### config.mk
export PLATFORM = ihp-sg13g2
export DESIGN_NAME = commit_trace_buffer
export DESIGN_NICKNAME = d
export VERILOG_FILES = /design/src/rtl/parameter_pkg.sv /design/src/rtl/typedef_pkg.sv /design/src/rtl/trace_fifo.sv /design/src/rtl/commit_trace_buffer.sv
export SDC_FILE = /design/constraint.sdc
export NUM_CORES = 2
export LEC_CHECK = 0
export ABC_AREA = 1
export BUFFER_PORTS_ARGS = -buffer_cell sg13g2_buf_4
export CORE_MARGIN = 22
export CORE_UTILIZATION = 35
export DETAILED_ROUTE_END_ITERATION = 16
export PLACE_DENSITY = 0.51
export SLEW_MARGIN = 20
export SYNTH_ARGS = -nofsm -noshare
export SYNTH_HDL_FRONTEND = slang
export SYNTH_SLANG_ARGS = --single-unit
### constraint.sdc
create_clock -name clk -period 28 [get_ports clk]
set_input_delay 4.2 -clock clk [delete_from_list [all_inputs] [get_ports clk]]
set_output_delay 4.2 -clock clk [all_outputs]
set_load 0.05 [all_outputs]
### src/rtl/parameter_pkg.sv
// Shared width and depth parameters for the commit trace recorder.
package parameter_pkg;
    localparam int ADDR_WIDTH  = 32;
    localparam int ROB_WIDTH   = 6;
    localparam int PHY_WIDTH   = 7;
    localparam int TRACE_DEPTH = 16;
endpackage

### src/rtl/typedef_pkg.sv
// Trace record layout and kind bit positions.
// TRACE_CYCLE_STAMP_EN adds a 32-bit capture-cycle field to each record.
package typedef_pkg;
    import parameter_pkg::*;

    localparam int TRACE_KIND_PR     = 0;
    localparam int TRACE_KIND_STORE  = 1;
    localparam int TRACE_KIND_BRANCH = 2;

    typedef struct packed {
`ifdef TRACE_CYCLE_STAMP_EN
        logic [31:0]           cycle;
`endif
        logic [2:0]            kind;
        logic [4:0]            rd_arch;
        logic [PHY_WIDTH-1:0]  phy_old;
        logic [PHY_WIDTH-1:0]  phy_new;
        logic [ROB_WIDTH-1:0]  rob_id;
        logic [ADDR_WIDTH-1:0] pc;
    } TRACE_RECORD_t;
endpackage

### src/rtl/trace_fifo.sv
// Generic synchronous FIFO with separate occupancy counter and synchronous clear.
module trace_fifo #(
    parameter int WIDTH = 8,
    parameter int DEPTH = 16
) (
    input  logic                     clk,
    input  logic                     rst,
    input  logic                     clear,
    input  logic                     push,
    input  logic                     pop,
    input  logic [WIDTH-1:0]         wdata,
    output logic [WIDTH-1:0]         rdata,
    output logic                     full,
    output logic                     empty,
    output logic [$clog2(DEPTH):0]   count
);
    localparam int AW = $clog2(DEPTH);

    logic [WIDTH-1:0] mem [DEPTH];
    logic [AW-1:0]    rd_ptr;
    logic [AW-1:0]    wr_ptr;
    logic [AW:0]      count_q;
    logic             do_push;
    logic             do_pop;

    assign empty   = (count_q == '0);
    assign full    = (count_q == (AW+1)'(DEPTH));
    assign do_pop  = pop & ~empty;
    // A full FIFO still accepts a write when the head leaves in the same cycle.
    assign do_push = push & (~full | do_pop);
    assign rdata   = mem[rd_ptr];
    assign count   = count_q;

    always_ff @(posedge clk or posedge rst) begin
        if (rst) begin
            rd_ptr  <= '0;
            wr_ptr  <= '0;
            count_q <= '0;
            for (int i = 0; i < DEPTH; i++) mem[i] <= '0;
        end else if (clear) begin
            rd_ptr  <= '0;
            wr_ptr  <= '0;
            count_q <= '0;
        end else begin
            if (do_push) begin
                mem[wr_ptr] <= wdata;
                wr_ptr      <= wr_ptr + 1'b1;
            end
            if (do_pop) rd_ptr <= rd_ptr + 1'b1;
            case ({do_push, do_pop})
                2'b10:   count_q <= count_q + 1'b1;
                2'b01:   count_q <= count_q - 1'b1;
                default: count_q <= count_q;
            endcase
        end
    end
endmodule

### src/rtl/commit_trace_buffer.sv
// Commit-stage trace recorder: builds records on retire, queues them, counts drops.
// TRACE_CYCLE_STAMP_EN adds a free-running cycle stamp to each record.
module commit_trace_buffer
    import parameter_pkg::*;
    import typedef_pkg::*;
#(
    parameter int DEPTH           = TRACE_DEPTH,
    parameter int ADDR_WIDTH_P    = ADDR_WIDTH,
    parameter int ROB_WIDTH_P     = ROB_WIDTH,
    parameter int PHY_WIDTH_P     = PHY_WIDTH
) (
    input  logic                     clk,
    input  logic                     rst,
    input  logic                     clear,
    input  logic                     retire_pr_valid,
    input  logic                     retire_store_valid,
    input  logic                     retire_branch_valid,
    input  logic [4:0]               rd_arch_commit,
    input  logic [PHY_WIDTH_P-1:0]   rd_phy_old_commit,
    input  logic [PHY_WIDTH_P-1:0]   rd_phy_new_commit,
    input  logic [ROB_WIDTH_P-1:0]   rob_id_commit,
    input  logic [ADDR_WIDTH_P-1:0]  pc_commit,
    output logic                     trace_valid,
    input  logic                     trace_ready,
    output TRACE_RECORD_t            trace_record,
    output logic [$clog2(DEPTH):0]   trace_count,
    output logic [15:0]              drop_count,
    output logic                     overflow
);
    logic          capture;
    logic          full;
    logic          empty;
    logic          pop;
    logic          push;
    logic          drop;
    TRACE_RECORD_t rec;

`ifdef TRACE_CYCLE_STAMP_EN
    logic [31:0] cycle_q;

    // Not affected by clear so stamps stay comparable across flushes.
    always_ff @(posedge clk or posedge rst) begin
        if (rst) cycle_q <= '0;
        else     cycle_q <= cycle_q + 1'b1;
    end
`endif

    assign capture     = retire_pr_valid | retire_store_valid | retire_branch_valid;
    assign trace_valid = ~empty;
    assign pop         = trace_valid & trace_ready;
    assign push        = capture & ~clear;
    assign drop        = capture & full & ~pop & ~clear;

    always_comb begin
        rec = '0;
        rec.kind[TRACE_KIND_PR]     = retire_pr_valid;
        rec.kind[TRACE_KIND_STORE]  = retire_store_valid;
        rec.kind[TRACE_KIND_BRANCH] = retire_branch_valid;
        if (retire_pr_valid) begin
            rec.rd_arch = rd_arch_commit;
            rec.phy_old = rd_phy_old_commit;
            rec.phy_new = rd_phy_new_commit;
        end
        rec.rob_id = rob_id_commit;
        rec.pc     = pc_commit;
`ifdef TRACE_CYCLE_STAMP_EN
        rec.cycle  = cycle_q;
`endif
    end

    always_ff @(posedge clk or posedge rst) begin
        if (rst) begin
            drop_count <= '0;
            overflow   <= 1'b0;
        end else if (clear) begin
            drop_count <= '0;
            overflow   <= 1'b0;
        end else if (drop) begin
            if (drop_count != 16'hFFFF) drop_count <= drop_count + 1'b1;
            overflow <= 1'b1;
        end
    end

    trace_fifo #(
        .WIDTH ($bits(TRACE_RECORD_t)),
        .DEPTH (DEPTH)
    ) u_fifo (
        .clk   (clk),
        .rst   (rst),
        .clear (clear),
        .push  (push),
        .pop   (pop),
        .wdata (rec),
        .rdata (trace_record),
        .full  (full),
        .empty (empty),
        .count (trace_count)
    );
endmodule
==> metrics <==
Routed WL about 200 mm; Seq pwr share ~52%; cts hold-fix bufs 0; CTS tree built; Net Count, Synth between 5000 and 6000; mean post-synth cell area approximately 16 um^2; skew final 0.00743 ns; PwrDens 44.3 nW/um^2; Pre-antenna DRT Iters 5; Worst Path Arrival 3.10 ns; Synth Instances ~5200; startpoint types register; CTS Root Cell buf_16; first-pass GRT wire length 295 mm; Antenna Cells 0; crit end category output pin; Peak VDD IR around 1.5 mV; f_max between 100 and 150 MHz; Tcrit/Tclk final about a quarter; hold crit path type reg -> reg; Finished Layout Cells approximately 5800; Port Buffers between 100 and 150; GR Util All Layers under 10%; LEAKAGE 9290 nW; DRC Markers 0; Distinct cells, synth 31; Placer Congestion between 0.4 and 0.5; Clock Latency Late Sink 0.41 ns; postcts setup bufs 0; Syn-to-layout area delta 14.4%; Well Taps 0; WL/cell 33.9 um; outcome complete, but fails checks; worst slew pin tran between 0.6 and 0.7 ns; most used cell, CP buf_1; combinational power share between 10 and 15%; overall power 4.21 mW; Synth warnings 1; Num CTS Buffers approximately 170; total grt overflow 0; max-cap violations 0; HPWL reported at the end of detailed placement approximately 150 mm; vias in the first global route between 30000 and 40000; Cell Rows approximately 130; core area 236000 um^2; worst slack, placed ~21 ns; # setup viols final 0; PostCTS Resize Cnt 0; net switching power just over 0.9 mW; Placed Cells between 5000 and 6000; DR vias between 30000 and 40000; critical-path maximum fanout 8; flops & latches, synth 990; pins over their fanout limit 1; Reg clk slew, reported paths 0.02 ns; Initial Util roughly a third; CP required approximately 24 ns; Die Span X ~530 um; CP max stage delay around 0.32 ns; largest net degree at the start of global routing 17; switching fraction of total power approximately 22%; IO Count 147; Die Footprint around 280000 um^2; share of layout cells above drive strength 1 just over 6%; final worst setup slack 20.70 ns; Final Hold Viols 0; fin nets approximately 6000; crit-path cells nor2_1, inv_1, buf_1, buf_1, buf_1, buf_1, buf_1, nor2_1, nor4_1, nor3_1, nor2_1, buf_4; failing checks fanout limit; Crit Path Class reg -> out; vias per cell around 6.6; Final Slew Violations 0; Cell Int Power around 3.3 mW; initial antenna violation count 0; CTS Buffer Depth 4; final setup TNS 0 ns; DRT antenna net count 0; Syn Std Cell Area slightly above 80000 um^2; clk sinks just under 1000; CTS HTree Levels 5; slowest CP cell dfrbpq_1; Clk network pwr share between 30% and 40%; RSZ-0062 raised after global routing no; Iter 0 DRT Violations ~1600; Final min period roughly 7.3 ns; post-synthesis sequential area ratio 58.3%; die height approximately 530 um; worst rel slew slack about 72%
-- critical path, delay by kind of cell, from the launching register on --
kind	cells	cell delay, ns
buf+inv	7	1.63
flops	1	0.32
simple gates	5	0.72
-- sequential cells by signal (all words and copies together) (netlist names) --
| register | count |
|---|---|
| u_fifo.count | 5 |
| u_fifo.wr_ptr | 4 |
| u_fifo.rd_ptr | 4 |
| overflow | 1 |
| drop_count | 16 |
| u_fifo.mem | 960 |
-- per-layer routing --
layer   vias to the layer above  GRT usage, %  routed length (um)
Metal1                    19305             -                   -
Metal2                    18539          20.1               97500
Metal3                      448          15.9               97000
Metal4                        2        0.0147                3180
Metal5                        -             0                   3
-- power by group through the flow --
stage	sequential [mW]	combinational (mW)	clock [mW]
floorplan	2.31	0.396	0
global placement	2.22	0.630	0
detailed placement	2.22	0.634	0
CTS	2.20	0.636	1.39
global route	2.21	0.697	1.44
finish	2.20	0.624	1.39
-- path summary, 6_finish.rpt --
| check | from | end | slack [ns] | depth (start not counted) |
|---|---|---|---|---|
| setup / recovery | u_fifo.rd_ptr[0] | trace_record[57] | 20.70 | 12 |
| hold / removal | u_fifo.mem[641] | u_fifo.mem[641] | 0.28 | 2 |
| setup reg to reg | u_fifo.count[3] | u_fifo.mem[517] | 25.16 | 15 |
| hold reg to reg | u_fifo.mem[641] | u_fifo.mem[641] | 0.28 | 2 |
| max in group asynchronous | rst | u_fifo.mem[503] | 21.58 | 12 |
| min in group asynchronous | rst | u_fifo.mem[57] | 4.12 | 2 |
-- per-stage QoR --
stage               utilization (%)  cell area, um^2  hold WS [ns]
CTS                            40.4            95200         0.286
finish                         40.4            95200         0.284
global placement               37.0            87100         0.275
detailed placement             37.0            87100         0.279
floorplan                         -            83200         0.266
global route                   40.4            95200         0.295
-- synth_stat cells, drive strengths merged --
master | number | area [um^2]
a21oi | 168 | 1520
a221oi | 27 | 392
a22oi | 35 | 380
and2 | 7 | 63.5
and3 | 18 | 229
buf | 489 | 4030
dfrbpq | 990 | 48500
dlygate4sd2 | 1 | 14.5
inv | 214 | 1180
mux2 | 1 | 18.1
nand2 | 1065 | 7790
nand2b | 81 | 735
nand3 | 83 | 753
nand4 | 8 | 87.1
nor2 | 548 | 3980
nor2b | 14 | 127
nor3 | 120 | 1110
nor4 | 122 | 1340
o21ai | 1194 | 10800
xnor2 | 3 | 43.5
xor2 | 2 | 29.0
-- cell families (layout without fill, tap and decap cells) --
family | after synthesis | in the layout | synth area share, %
AOI/OAI and AO/OA | 1424 | 1424 | 15.8
muxes | 1 | 1 | 0.0218
xor gates and xnor gates | 5 | 5 | 0.0873
buffers and inverters | 704 | 1350 | 6.29
and+or+nand+nor | 2066 | 2066 | 19.5
DFF | 990 | 990 | 58.3
-- cell usage in the layout (no fill, tap or decap) --
cell type / n
buf_1: 811
xnor2_1: 3
nor2b_1: 14
inv_1: 209
mux2_1: 1
dfrbpq_1: 990
nand3_1: 83
a22oi_1: 35
xor2_1: 2
buf_16: 177
nor4_1: 121
nor4_2: 1
nand2b_1: 81
nor2_1: 547
nor3_2: 3
nand4_1: 8
and2_1: 7
and3_1: 18
inv_2: 3
inv_4: 3
a221oi_1: 27
nand2_2: 17
buf_2: 1
nand2_1: 1048
nor3_1: 117
nor2_2: 1
o21ai_1: 1194
a21oi_1: 168
buf_4: 146
-- cell type report --
class	instances	area, um^2
fill	14647	141000
sequential	990	48500
multi-input combinational	3496	29400
clock buffer	177	8030
timing repair buffer	958	8010
inverter	214	1180
clock inverter	1	7.26
Power figures use the tool's default switching activity.
